--- src/rtl/anita3_buffer_hold_scheduler_pkg.sv ---
// Shared constants for the ANITA-3 trigger-domain buffer scheduler.
// State encoding, buffer geometry and drop counter width.
package anita3_trig_pkg;

    localparam int NBUF          = 4;
    localparam int BUF_BITS      = 2;
    localparam int DROP_CNT_BITS = 16;

    localparam logic [1:0] IDLE     = 2'd0;
    localparam logic [1:0] DIGITIZE = 2'd1;
    localparam logic [1:0] HOLDOFF  = 2'd2;

endpackage

--- src/rtl/anita3_buffer_hold_scheduler_if.sv ---
// Trigger / digitize bundle between the trigger logic and the scheduler.
// The slave side is the scheduler, the master side is the trigger source.
interface anita3_buffer_hold_scheduler_if;
    import anita3_trig_pkg::*;

    logic                     trig_i;
    logic [3:0]               trig_source_i;
    logic [NBUF-1:0]          clear_i;
    logic                     clr_all_i;
    logic                     digitize_o;
    logic [BUF_BITS-1:0]      digitize_buffer_o;
    logic [3:0]               digitize_source_o;
    logic [NBUF-1:0]          buffer_status_o;
    logic [NBUF-1:0]          holds_o;
    logic                     full_o;
    logic                     busy_o;
    logic [DROP_CNT_BITS-1:0] dropped_count_o;

    modport slave (
        input  trig_i, trig_source_i, clear_i, clr_all_i,
        output digitize_o, digitize_buffer_o, digitize_source_o,
        output buffer_status_o, holds_o, full_o, busy_o, dropped_count_o
    );

    modport master (
        output trig_i, trig_source_i, clear_i, clr_all_i,
        input  digitize_o, digitize_buffer_o, digitize_source_o,
        input  buffer_status_o, holds_o, full_o, busy_o, dropped_count_o
    );

endinterface

--- src/rtl/anita3_buffer_hold_scheduler_rr_free_select.sv ---
// Combinational round-robin free-buffer finder.
// Searches last+1, last+2, ... (mod NBUF) for the first free slot.
module rr_free_select
    import anita3_trig_pkg::*;
(
    input  logic [NBUF-1:0]     free_i,
    input  logic [BUF_BITS-1:0] last_i,
    output logic [BUF_BITS-1:0] sel_o,
    output logic                any_free_o
);

    logic [BUF_BITS-1:0] idx;
    logic                found;

    // Walk the slots after the last allocation, first free one wins
    always_comb begin
        sel_o = '0;
        found = 1'b0;
        idx   = '0;
        for (int i = 1; i <= NBUF; i++) begin
            idx = last_i + BUF_BITS'(i);
            if (!found && free_i[idx]) begin
                sel_o = idx;
                found = 1'b1;
            end
        end
    end

    assign any_free_o = found;

endmodule

--- src/rtl/anita3_buffer_hold_scheduler.sv ---
// Trigger-domain LAB buffer hold scheduler: accepts triggers, allocates
// a free buffer round-robin, strobes digitize and tracks holds/drops.
module anita3_buffer_hold_scheduler
    import anita3_trig_pkg::*;
#(
    parameter int DIG_LEN     = 4,
    parameter int HOLDOFF_LEN = 8
) (
    input logic                          clk125_i,
    input logic                          rst_i,
    anita3_buffer_hold_scheduler_if.slave bus
);

    localparam logic [7:0] DIG_INIT  = 8'(DIG_LEN - 1);
    localparam logic [7:0] HOLD_INIT = 8'(HOLDOFF_LEN - 1);

    logic [1:0]               state_q, state_d;
    logic [7:0]               cnt_q, cnt_d;
    logic [NBUF-1:0]          holds_q, holds_d;
    logic                     full_q;
    logic [BUF_BITS-1:0]      last_q, last_d;
    logic [BUF_BITS-1:0]      dbuf_q, dbuf_d;
    logic [3:0]               dsrc_q, dsrc_d;
    logic [NBUF-1:0]          bstat_q, bstat_d;
    logic [DROP_CNT_BITS-1:0] drop_q, drop_d;

    logic [NBUF-1:0]          holds_clr;
    logic [NBUF-1:0]          alloc_bit;
    logic [BUF_BITS-1:0]      sel;
    logic                     any_free;
    logic                     accept;

    // Clears take effect before the free search in the same cycle
    assign holds_clr = holds_q & ~bus.clear_i;

    rr_free_select u_sel (
        .free_i     (~holds_clr),
        .last_i     (last_q),
        .sel_o      (sel),
        .any_free_o (any_free)
    );

    assign accept = bus.trig_i && !bus.clr_all_i &&
                    (state_q == IDLE) && any_free;

    // Next-state, allocation, clear and drop bookkeeping
    always_comb begin
        state_d   = state_q;
        cnt_d     = cnt_q;
        last_d    = last_q;
        dbuf_d    = dbuf_q;
        dsrc_d    = dsrc_q;
        bstat_d   = bstat_q;
        drop_d    = drop_q;
        alloc_bit = '0;

        unique case (state_q)
            IDLE: begin
                if (accept) begin
                    state_d = DIGITIZE;
                    cnt_d   = DIG_INIT;
                end
            end
            DIGITIZE: begin
                if (cnt_q == 8'd0) begin
                    if (HOLDOFF_LEN > 0) begin
                        state_d = HOLDOFF;
                        cnt_d   = HOLD_INIT;
                    end else begin
                        state_d = IDLE;
                    end
                end else begin
                    cnt_d = cnt_q - 8'd1;
                end
            end
            HOLDOFF: begin
                if (cnt_q == 8'd0) begin
                    state_d = IDLE;
                end else begin
                    cnt_d = cnt_q - 8'd1;
                end
            end
            default: state_d = IDLE;
        endcase

        if (accept) begin
            alloc_bit[sel] = 1'b1;
            last_d         = sel;
            dbuf_d         = sel;
            dsrc_d         = bus.trig_source_i;
            bstat_d        = holds_clr;
        end

        if (bus.trig_i && !accept && drop_q != '1) begin
            drop_d = drop_q + 1'b1;
        end

        holds_d = holds_clr | alloc_bit;

        if (bus.clr_all_i) begin
            state_d = IDLE;
            cnt_d   = '0;
            holds_d = '0;
        end
    end

    // State and output registers, synchronous active-high reset
    always_ff @(posedge clk125_i) begin
        if (rst_i) begin
            state_q <= IDLE;
            cnt_q   <= '0;
            holds_q <= '0;
            full_q  <= 1'b0;
            last_q  <= BUF_BITS'(NBUF - 1);
            dbuf_q  <= '0;
            dsrc_q  <= '0;
            bstat_q <= '0;
            drop_q  <= '0;
        end else begin
            state_q <= state_d;
            cnt_q   <= cnt_d;
            holds_q <= holds_d;
            full_q  <= &holds_d;
            last_q  <= last_d;
            dbuf_q  <= dbuf_d;
            dsrc_q  <= dsrc_d;
            bstat_q <= bstat_d;
            drop_q  <= drop_d;
        end
    end

    assign bus.digitize_o        = (state_q == DIGITIZE);
    assign bus.digitize_buffer_o = dbuf_q;
    assign bus.digitize_source_o = dsrc_q;
    assign bus.buffer_status_o   = bstat_q;
    assign bus.holds_o           = holds_q;
    assign bus.full_o            = full_q;
    assign bus.busy_o            = (state_q != IDLE);
    assign bus.dropped_count_o   = drop_q;

endmodule

--- src/flat_wrapper.sv ---
// flat-port wrapper written by rule: the top's interface ports become plain ports
module anita3_buffer_hold_scheduler_flat import anita3_trig_pkg::*;
#(
    parameter int DIG_LEN     = 4,
    parameter int HOLDOFF_LEN = 8
)
  (clk125_i, rst_i, bus_trig_i, bus_trig_source_i, bus_clear_i, bus_clr_all_i, bus_digitize_o, bus_digitize_buffer_o, bus_digitize_source_o, bus_buffer_status_o, bus_holds_o, bus_full_o, bus_busy_o, bus_dropped_count_o);
  anita3_buffer_hold_scheduler_if bus_i ();
  input logic clk125_i;
  input logic rst_i;
  input wire logic [$bits(bus_i.trig_i)-1:0] bus_trig_i;
  input wire logic [$bits(bus_i.trig_source_i)-1:0] bus_trig_source_i;
  input wire logic [$bits(bus_i.clear_i)-1:0] bus_clear_i;
  input wire logic [$bits(bus_i.clr_all_i)-1:0] bus_clr_all_i;
  output wire logic [$bits(bus_i.digitize_o)-1:0] bus_digitize_o;
  output wire logic [$bits(bus_i.digitize_buffer_o)-1:0] bus_digitize_buffer_o;
  output wire logic [$bits(bus_i.digitize_source_o)-1:0] bus_digitize_source_o;
  output wire logic [$bits(bus_i.buffer_status_o)-1:0] bus_buffer_status_o;
  output wire logic [$bits(bus_i.holds_o)-1:0] bus_holds_o;
  output wire logic [$bits(bus_i.full_o)-1:0] bus_full_o;
  output wire logic [$bits(bus_i.busy_o)-1:0] bus_busy_o;
  output wire logic [$bits(bus_i.dropped_count_o)-1:0] bus_dropped_count_o;
  assign bus_i.trig_i = bus_trig_i;
  assign bus_i.trig_source_i = bus_trig_source_i;
  assign bus_i.clear_i = bus_clear_i;
  assign bus_i.clr_all_i = bus_clr_all_i;
  assign bus_digitize_o = bus_i.digitize_o;
  assign bus_digitize_buffer_o = bus_i.digitize_buffer_o;
  assign bus_digitize_source_o = bus_i.digitize_source_o;
  assign bus_buffer_status_o = bus_i.buffer_status_o;
  assign bus_holds_o = bus_i.holds_o;
  assign bus_full_o = bus_i.full_o;
  assign bus_busy_o = bus_i.busy_o;
  assign bus_dropped_count_o = bus_i.dropped_count_o;
  anita3_buffer_hold_scheduler #(.DIG_LEN(DIG_LEN), .HOLDOFF_LEN(HOLDOFF_LEN)) u_core (.clk125_i(clk125_i), .rst_i(rst_i), .bus(bus_i));
endmodule
--- config.mk ---
export PLATFORM = asap7
export DESIGN_NAME = anita3_buffer_hold_scheduler_flat
export DESIGN_NICKNAME = d
export VERILOG_FILES = /design/src/rtl/anita3_buffer_hold_scheduler_pkg.sv /design/src/rtl/anita3_buffer_hold_scheduler_if.sv /design/src/rtl/anita3_buffer_hold_scheduler_rr_free_select.sv /design/src/rtl/anita3_buffer_hold_scheduler.sv /design/src/flat_wrapper.sv
export SDC_FILE = /design/constraint.sdc
export NUM_CORES = 1
export LEC_CHECK = 0
export BUFFER_PORTS_ARGS = -buffer_cell BUFx2_ASAP7_75t_R
export CELL_PAD_IN_SITES_DETAIL_PLACEMENT = 1
export CELL_PAD_IN_SITES_GLOBAL_PLACEMENT = 1
export CORE_MARGIN = 1
export CORE_UTILIZATION = 44
export CORNER = BC
export CTS_CLUSTER_SIZE = 20
export DETAILED_ROUTE_END_ITERATION = 10
export PLACE_DENSITY_LB_ADDON = 0.1
export SYNTH_ARGS = -nofsm -noshare
export SYNTH_HDL_FRONTEND = slang
export SYNTH_HIERARCHICAL = 1
export SYNTH_MINIMUM_KEEP_SIZE = 0
export SYNTH_SLANG_ARGS = --single-unit
export TNS_END_PERCENT = 1
--- constraint.sdc ---
# times in ps, capacitances in fF
create_clock -name clk125_i -period 320 [get_ports clk125_i]
set_clock_uncertainty 10 [all_clocks]
set_input_delay 16 -clock clk125_i [delete_from_list [all_inputs] [get_ports clk125_i]]
set_output_delay 16 -clock clk125_i [all_outputs]
set_load 1 [all_outputs]
==> reports/qor.yml, run 1 <==
critical_path:
  crit_path_max_fanout: 12
  slowest_delay_ps: 44
  worstPathArrival_ps: 283
  critPathRequiredTime_ps: 343
  slowest_stage: "DFFHQNx1"
  crit_chain: "NOR2x1 -> INVx1 -> OR4x1 -> AND5x1 -> BUFx3 -> AO21x1 -> OR3x1 -> AOI211x1 -> BUFx2"
  end_kind: "register"
  critPathKind: "register to register"
  start_kind: "register"
routing:
  routed-via-count: 2478
  via_per_inst: 6.27
  postRouteAntennaNets: 0
  drtIter0Drc: 56
  wirelength_um: 665
  routedWlPerCell_um: 1.68
  firstDrtPassIters: 4
  drcViolationCount: 0
synth:
  netlist_area_um2: 33.2
  synth-seq-cells: 43
  syn_area_per_cell_um2: 0.120
  synthTopCellsByCount: "INVx1, DFFHQNx1, AO21x1"
  synth_cell_types: 31
  ys_seq_area_frac: 0.378
  synth_largest_area_cell: "DFFHQNx1"
  synth_top_cell_area_share: 0.378
  ys_async_sr_fraction: 0
  yosysMostFrequentCell: "INVx1"
  syn_inst: 277
  syn-num-nets: 289
  synth_ff_type: "DFFHQNx1"
  ys_warn_count: 34
  synthTopCellsByArea: "DFFHQNx1, INVx1, OA211x2"
cts:
  cts_setup_buffers: 0
  root_buffer: "BUFx2"
  clk_pin_slew_worst_paths_ps: 28
  cts.sinks: 43
  h-tree-depth: 2
  clockBufferDepth: 2
  cts_made_buffers: 5
  cts_tree: "built"
  clock_latency_ps: 40
cells_and_area:
  nNetsFinal: 344
  syn_to_final_growth_pct: 18.2
  fin_util: 0.543
  diodes: 0
  drive_above_1_share: 0.396
  layout.cells.non_filler: 395
die:
  dieWidth_um: 10.7
  start_util: 0.459
  ios: 45
  placementRows: 31
  die_area_um2: 114
  dieHeight_um: 10.7
  core-area_um2: 72.3
flow_run:
  drv_cap: 0
timing:
  slew_viol_final: 0
  tightest_slew_ps: 103
  tns_ps: 0
  setup_viol: 0
  slew_headroom: 0.678
  hold_viol: 0
  fmax_ghz: 3.84
  rsz0062_at_grt: "no"
  fin_crit_ps: 261
  finalCritPeriodShare: 0.814
placement:
  routabilityCongestion: 0.510
  dp_hpwl_um: 499
  dp.cells: 372
  port_buffers: 44
power:
  ir_drop_uv: 2220
  p_per_area_nw_per_um2: 9880
  p_leak_uw: 0.0245
  finalPower_uw: 387
outcome:
  status: "completed"
global_route:
  grt_pass1_wl_um: 1100
  grt_max_degree: 24
  first_global_vias: 2456
  grt_overflow: 0
  track_usage: 0.0742
min_path:
  min_path_type: "input port to register"
[cell usage in the layout (no fill, tap or decap), types with 6 or more instances in the layout]
master    Yosys  routed
BUFx2        10      66
NOR2x1       12      12
OA211x2      17      17
INVx1        54      54
AND2x2       16      16
OR4x1         6       6
AND4x1        7       7
DFFHQNx1     43      43
XNOR2x2       6       6
OA21x2       10      10
AND3x1       13      13
NAND2x1      16      16
OR2x2         8       8
OR3x1         8       8
AO21x1       18      18
[worst max-delay path, delay by kind of cell (launching register included)]
kind	cells	cell delay [ps]
and+or+nand+nor	4	110
buffers and inverters	3	60
DFF	1	44
AOI/OAI and AO/OA	2	28
[power by group]
group	total [uW]	internal (uW)	switching [uW]
sequential	213	209	4.38
clock	116	50.3	66.1
combinational	58.1	28.6	29.5
total	387	287	99.9
[per-layer routing]
layer	up-vias	track usage	routed length, um
M1	1033	-	-
M2	1333	0.157	270
M3	81	0.157	328
M4	31	0.0252	39
M5	0	0.0191	26
M6	0	0	0
M7	-	0	0
[final cells by class]
class | count | area, um2
fill | 560 | 33.1
multi-input combinational | 168 | 17.4
sequential | 43 | 12.5
timing repair buffer | 60 | 4.39
inverter | 54 | 2.36
tap | 62 | 1.81
clock buffer | 8 | 0.744
[through the flow]
step,cell area (um2),worst slack [ps],hold slack (ps)
global route,39.2,48.5,1.74
finish,39.2,59.5,1.20
CTS,39.1,60.3,0.994
detailed placement,37.4,61.0,24.3
floorplan,33.2,89.7,19.2
global placement,37.4,65.9,24.1
[registers in the layout, indices dropped and copies added (netlist names)]
signal	cells
u_core/bus.holds_o	4
u_core/state_q	2
u_core/bus.digitize_source_o	4
u_core/bus.full_o	1
u_core/last_q	2
u_core/bus.digitize_buffer_o	2
u_core/cnt_q	8
u_core/bus.dropped_count_o	16
u_core/bus.buffer_status_o	4
[worst paths after layout]
path                                       start                        endpoint  slack, ps  cells past startpoint
hold / removal                    bus_clear_i[2]               u_core/bus.full_o          1                      4
setup reg to reg           u_core/bus.holds_o[0]                 u_core/cnt_q[4]         59                      9
setup / recovery           u_core/bus.holds_o[0]                 u_core/cnt_q[4]         59                      9
hold reg to reg   u_core/bus.dropped_count_o[15]  u_core/bus.dropped_count_o[15]         34                      1
[logic make-up after synthesis]
logic type	count (synthesis)	share of synthesized area
compound gates	63	0.211
xor+xnor	8	0.0386
buf+inv	66	0.0984
flops	43	0.378
simple gates	97	0.274
[timing repair]
item / 4_1_cts / 5_1_grt
gates resized for setup: 0 / 0
hold buffers: 13 / 2
hold endpoints to repair: 17 / 2
No activity file was read; power rests on OpenSTA's default activity.
==> inputs of run 2 (changes only) <==
Settings changed: ABC_AREA from default to 1, CORE_UTILIZATION 44 to 40.
Clock period 320 ps to 210 ps, I/O delays scaled along.
==> run 2 against run 1 <==
Effect of this change:
- the flow now finishes with violations (negative setup slack)
- count of clock-buffer cells in the layout stayed put
- core utilization is 1.3 points lower
- final cell count is 39% higher
- global-route usage is 0.086 points higher
- non-clock buffer count is 53 higher
- synthesized area is 24% higher
- routed wire length is 27% higher
- critical path depth is 6 higher
- synthesized cell count is 30% higher
- die area is 29% higher
- first-iteration DRC count is 20% lower
- largest power group unchanged
==> reports/qor.yml, run 2 <==
power:
  p_per_area_nw_per_um2: 14700
  finalPower_uw: 785
  ir_drop_uv: 4390
  p_leak_uw: 0.0355
cells_and_area:
  final_area_um2: 53.4
  fill_cells: 769
  largest_reg_flops: 16
  diodes: 0
  nNetsFinal: 485
  final_common_cell: "BUFx2"
  seqCellArea_um2: 12.5
  drive_above_1_share: 0.399
  multi_input_area_um2: 24.7
  syn_to_final_growth_pct: 30.2
  fin_util: 0.530
  final_cell_mix: "BUFx2, INVx1, NOR2x1"
global_route:
  track_usage: 0.0751
  grt_overflow: 0
  grt_max_degree: 14
  first_global_vias: 3192
  grt_most_used_layer: "M3"
  use_m2: 0.162
  grt_pass1_wl_um: 1450
  use_m4: 0.0175
  m3_usage: 0.162
min_path:
  min_path_type: "input port to register"
  worstHoldStart: "bus_clear_i[2]"
  holdPathStages: 5
critical_path:
  cp_common_cell: "INVx2"
  r2r-end: "u_core/cnt_q[1]"
  critPathKind: "register to register"
  cp.depth: 15
  critPathRequiredTime_ps: 231
  endpoint: "u_core/cnt_q[1]"
  critical_path_buf_inv_count: 5
  crit_path_max_fanout: 8
  worstPathArrival_ps: 272
  r2r_slack_ps: -41
  start_kind: "register"
  startpoint: "u_core/bus.holds_o[1]"
  slowest_stage: "DFFHQNx1"
  rr_startpoint: "u_core/bus.holds_o[1]"
  critical-path-top-delay-family: "simple AND/OR/NAND/NOR gates"
  end_kind: "register"
  reg2regPathDepth: 15
  crit_chain: "NOR2x1 -> INVx2 -> INVx2 -> NAND2x1 -> NAND2x1 -> NAND2x2 -> INVx2 -> NAND2x2 -> INVx2 -> OR3x1 -> AOI21x1 -> INVx2 -> NAND2x2 -> NOR2x1 -> NOR3x1"
  slowest_delay_ps: 45
synth:
  synth_cell_types: 25
  ys_async_sr_fraction: 0
  netlist_area_um2: 41.0
  synth_largest_area_cell: "DFFHQNx1"
  ys_warn_count: 34
  ys_seq_area_frac: 0.306
  synth_ff_type: "DFFHQNx1"
  yosysMostFrequentCell: "INVx1"
  syn_inst: 360
  synthTopCellsByCount: "INVx1, NOR2x1, NAND2x1"
  synth_top_cell_area_share: 0.306
  syn-num-nets: 372
  synthTopCellsByArea: "DFFHQNx1, NOR2x1, NAND2x1"
  synth-seq-cells: 43
  syn_area_per_cell_um2: 0.114
routing:
  drcViolationCount: 0
  via_per_inst: 5.49
  firstDrtPassIters: 2
  postRouteAntennaNets: 0
  wl_m4_um: 39
  routed-via-count: 3009
  routedWlPerCell_um: 1.54
  wl_m3_um: 434
  wl_m2_um: 344
  wirelength_um: 845
  drtIter0Drc: 45
cts:
  cts_made_buffers: 5
  h-tree-depth: 2
  clk_pin_slew_worst_paths_ps: 32
  cts.sinks: 43
  root_buffer: "BUFx2"
  clockBufferDepth: 2
  clock_latency_ps: 42
  cts_tree: "built"
die:
  dieWidth_um: 12.1
  start_util: 0.407
  core-area_um2: 101
  die_area_um2: 147
  ios: 45
  placementRows: 37
  dieHeight_um: 12.1
timing:
  fin_crit_ps: 251
  rsz0062_at_grt: "yes"
  hold_viol: 0
  slew_headroom: 0.826
  finalCritPeriodShare: 1.20
  setup_viol: 42
  fin_ws_ps: -41.2
  fmax_ghz: 3.98
  tightest_slew_ps: 55.7
  holdWs_ps: 2.16
  slew_viol_final: 0
placement:
  dp_hpwl_um: 688
  routabilityCongestion: 0.520
  placed_area_um2: 50.4
  dp_slack_ps: -47.5
  port_buffers: 44
outcome:
  status: "complete, but fails checks"
  violations: "negative setup slack"
flow_run:
  drv_cap: 0
[run 2: cell count changes after synthesis, moves of 8 or more]
cell / change
OA211x2: -17
NOR2x1: +42
INVx1: +15
NAND2x1: +37
OAI21x1: +19
AO21x1: -9
AOI21x1: +23
AND3x1: -8
[run 2: how the worst min path moves through the flow]
stage                                                to  slack (ps)
after global routing      u_core/bus.buffer_status_o[2]         0.5
after global placement    u_core/bus.dropped_count_o[7]          20
after floorplan                       u_core/bus.full_o          11
after CTS                 u_core/bus.buffer_status_o[2]         0.4
after detailed placement  u_core/bus.dropped_count_o[7]          20
final                     u_core/bus.buffer_status_o[2]           2
[run 2: logic make-up after synthesis]
group,synth area share
and+or+nand+nor,0.344
buffers and inverters,0.0981
AOI/OAI and AO/OA,0.217
xor gates and xnor gates,0.0355
DFF,0.306
[run 2: power breakdown]
| group | leakage, uW | switching [uW] | total (uW) | internal [uW] |
|---|---|---|---|---|
| clock | 0.000902 | 110 | 240 | 130 |
| combinational | 0.0277 | 115 | 215 | 99.4 |
| sequential | 0.00699 | 7.57 | 330 | 322 |
| total | 0.0355 | 234 | 785 | 551 |
[run 2: area by class of cell]
class,instances,area share
inverter,74,0.0650
tap,74,0.0404
clock buffer,8,0.0199
timing repair buffer,113,0.178
sequential,43,0.235
multi-input combinational,236,0.462
[run 2: layer usage]
| metal | vias up | part of all wire |
|---|---|---|
| M1 | 1319 | - |
| M2 | 1577 | 0.41 |
| M3 | 79 | 0.51 |
| M4 | 34 | 0.046 |
| M5 | 0 | 0.032 |
| M6 | 0 | 0 |
| M7 | - | 0 |
[run 2: stage by stage]
step,cells,TNS (ps)
2_1_floorplan,360,-1045
6_report,548,-1391
3_5_place_dp,519,-1721
4_1_cts,546,-1448
3_3_place_gp,519,-1581
5_1_grt,548,-1836
[run 2: worst register-to-register path: stages (launching register included)]
cell and delay (ps):
DFFHQNx1 45, NOR2x1 14, INVx2 12, INVx2 7
NAND2x1 9, NAND2x1 13, NAND2x2 15, INVx2 10
NAND2x2 11, INVx2 7, OR3x1 20, AOI21x1 13
INVx2 9, NAND2x2 19, NOR2x1 17, NOR3x1 10
[run 2: timing repair]
| item | in CTS | in global routing |
|---|---|---|
| cloned | 0 | 0 |
| endpoints found under the hold margin | 21 | 0 |
| setup buffers | 4 | 2 |
| pin swaps | 17 | 13 |
| hold buffers | 15 | 0 |
| endpoints found under the setup margin | 42 | 42 |
| gates resized for setup | 3 | 5 |
==> inputs of run 3 (changes only) <==
Settings changed: CORE_UTILIZATION 40 to 48.
Clock period 210 ps to 300 ps, I/O delays scaled along.
==> run 3 against run 2 <==
Effect of this change:
- the flow now finishes without violations
- count of clock-buffer cells in the layout down 2
- largest cell class unchanged
- power down 38%
- via count decreased by 5.5%
- hold slack gained 0.14 ps
- register-to-register slack improved by 55 ps
- critical path type unchanged
- global-route usage up 0.57 points
- routed wire length is 7.3% lower
- fmax down 12%
==> reports/qor.yml, run 3 (synthesized netlist as in run 2, its figures left out) <==
die:
  die_area_um2: 126
  dieWidth_um: 11.2
  start_util: 0.502
  placementRows: 33
  ios: 45
  core-area_um2: 81.8
  dieHeight_um: 11.2
timing:
  tightest_slew_ps: 76.9
  setup_viol: 0
  tns_ps: 0
  rsz0062_at_grt: "no"
  slew_headroom: 0.760
  slew_viol_final: 0
  fmax_ghz: 3.49
  fin_crit_ps: 286
  hold_viol: 0
  finalCritPeriodShare: 0.954
routing:
  routed-via-count: 2844
  drcViolationCount: 0
  wirelength_um: 783
  wl_m2_um: 340
  wl_m3_um: 380
  routedWlPerCell_um: 1.59
  via_per_inst: 5.78
  drtIter0Drc: 41
  postRouteAntennaNets: 0
  firstDrtPassIters: 3
  wl_m4_um: 35
cts:
  cts_setup_buffers: 0
  cts_tree: "built"
  cts.sinks: 43
  h-tree-depth: 2
  clk_pin_slew_worst_paths_ps: 34
  root_buffer: "BUFx2"
  clockBufferDepth: 2
  clock_latency_ps: 42
  cts_made_buffers: 5
critical_path:
  critPathRequiredTime_ps: 324
  crit_path_max_fanout: 7
  start_kind: "register"
  worstPathArrival_ps: 310
  end_kind: "register"
  critPathKind: "register to register"
cells_and_area:
  largest_reg_flops: 16
  final_common_cell: "INVx1"
  drive_above_1_share: 0.310
  diodes: 0
  final_cell_mix: "INVx1, BUFx2, NOR2x1"
  nNetsFinal: 437
  fin_util: 0.586
  syn_to_final_growth_pct: 16.7
placement:
  routabilityCongestion: 0.529
  port_buffers: 44
  dp_hpwl_um: 610
power:
  p_per_area_nw_per_um2: 10100
  p_leak_uw: 0.0288
  ir_drop_uv: 2110
global_route:
  track_usage: 0.0808
  grt_overflow: 0
  first_global_vias: 2969
  grt_max_degree: 19
  grt_pass1_wl_um: 1320
min_path:
  min_path_type: "input port to register"
flow_run:
  drv_cap: 0
outcome:
  status: "completed"
[run 3: cell count changes in the layout (fill, tap and decap cells not counted), sizes merged]
| cell | previous run | this run |
|---|---|---|
| INV | 74 | 76 |
| BUF | 121 | 71 |
[run 3: routing by layer]
layer / track usage / vias up / share of wire
M7: 0 / - / 0
M5: 0.0228 / 0 / 0.033
M1: - / 1224 / -
M6: 0 / 0 / 0
M3: 0.168 / 88 / 0.49
M2: 0.179 / 1504 / 0.43
M4: 0.0216 / 28 / 0.045
[run 3: critical path, stage by stage, from the launching register on]
cell and delay, ps:
DFFHQNx1 46, NOR2x1 16, INVx1 16, INVx1 14, NAND2x1 13, NAND2x1 14, NAND2x2 15, INVx2 9
NAND2x1 14, AND2x2 19, AND3x2 31, NAND2x1 12, INVx1 13, AO21x1 18, AND2x2 15
[run 3: path summary, 6_finish.rpt]
check	slack [ps]	to	startpoint	cells past startpoint
worst min-delay path	2	u_core/bus.full_o	bus_clr_all_i	5
worst max-delay path	14	u_core/bus.holds_o[3]	u_core/bus.holds_o[1]	14
worst max register to register	14	u_core/bus.holds_o[3]	u_core/bus.holds_o[1]	14
worst min register to register	28	u_core/bus.buffer_status_o[2]	u_core/bus.buffer_status_o[2]	1
[run 3: power breakdown]
| part | internal (uW) | switching (uW) | total (uW) |
|---|---|---|---|
| clock | 50.5 | 79.6 | 130 |
| sequential | 225 | 5.57 | 231 |
| combinational | 49.6 | 75.1 | 125 |
[run 3: what timing repair did]
action / in CTS / in global routing
gates resized for setup: 0 / 3
hold buffers: 18 / 0
endpoints found under the setup margin: 0 / 19
hold endpoints to repair: 17 / 0
[run 3: cell type report]
type | instances | area [um2]
fill | 682 | 33.9
clock inverter | 2 | 0.175
clock buffer | 6 | 0.598
timing repair buffer | 65 | 4.78
tap | 66 | 1.92
multi-input combinational | 236 | 24.5
inverter | 74 | 3.34
sequential | 43 | 12.5
[run 3: metrics by stage]
stage,instances,hold WS (ps),setup WS (ps),instance area (um2),total power (uW)
2_1_floorplan,360,15.8,27.2,41.0,341
3_3_place_gp,466,25.4,10.7,45.7,358
3_5_place_dp,466,26.0,4.04,45.7,359
4_1_cts,492,0.710,2.36,47.8,488
5_1_grt,492,1.27,1.04,47.9,500
6_report,492,2.30,13.7,47.9,486
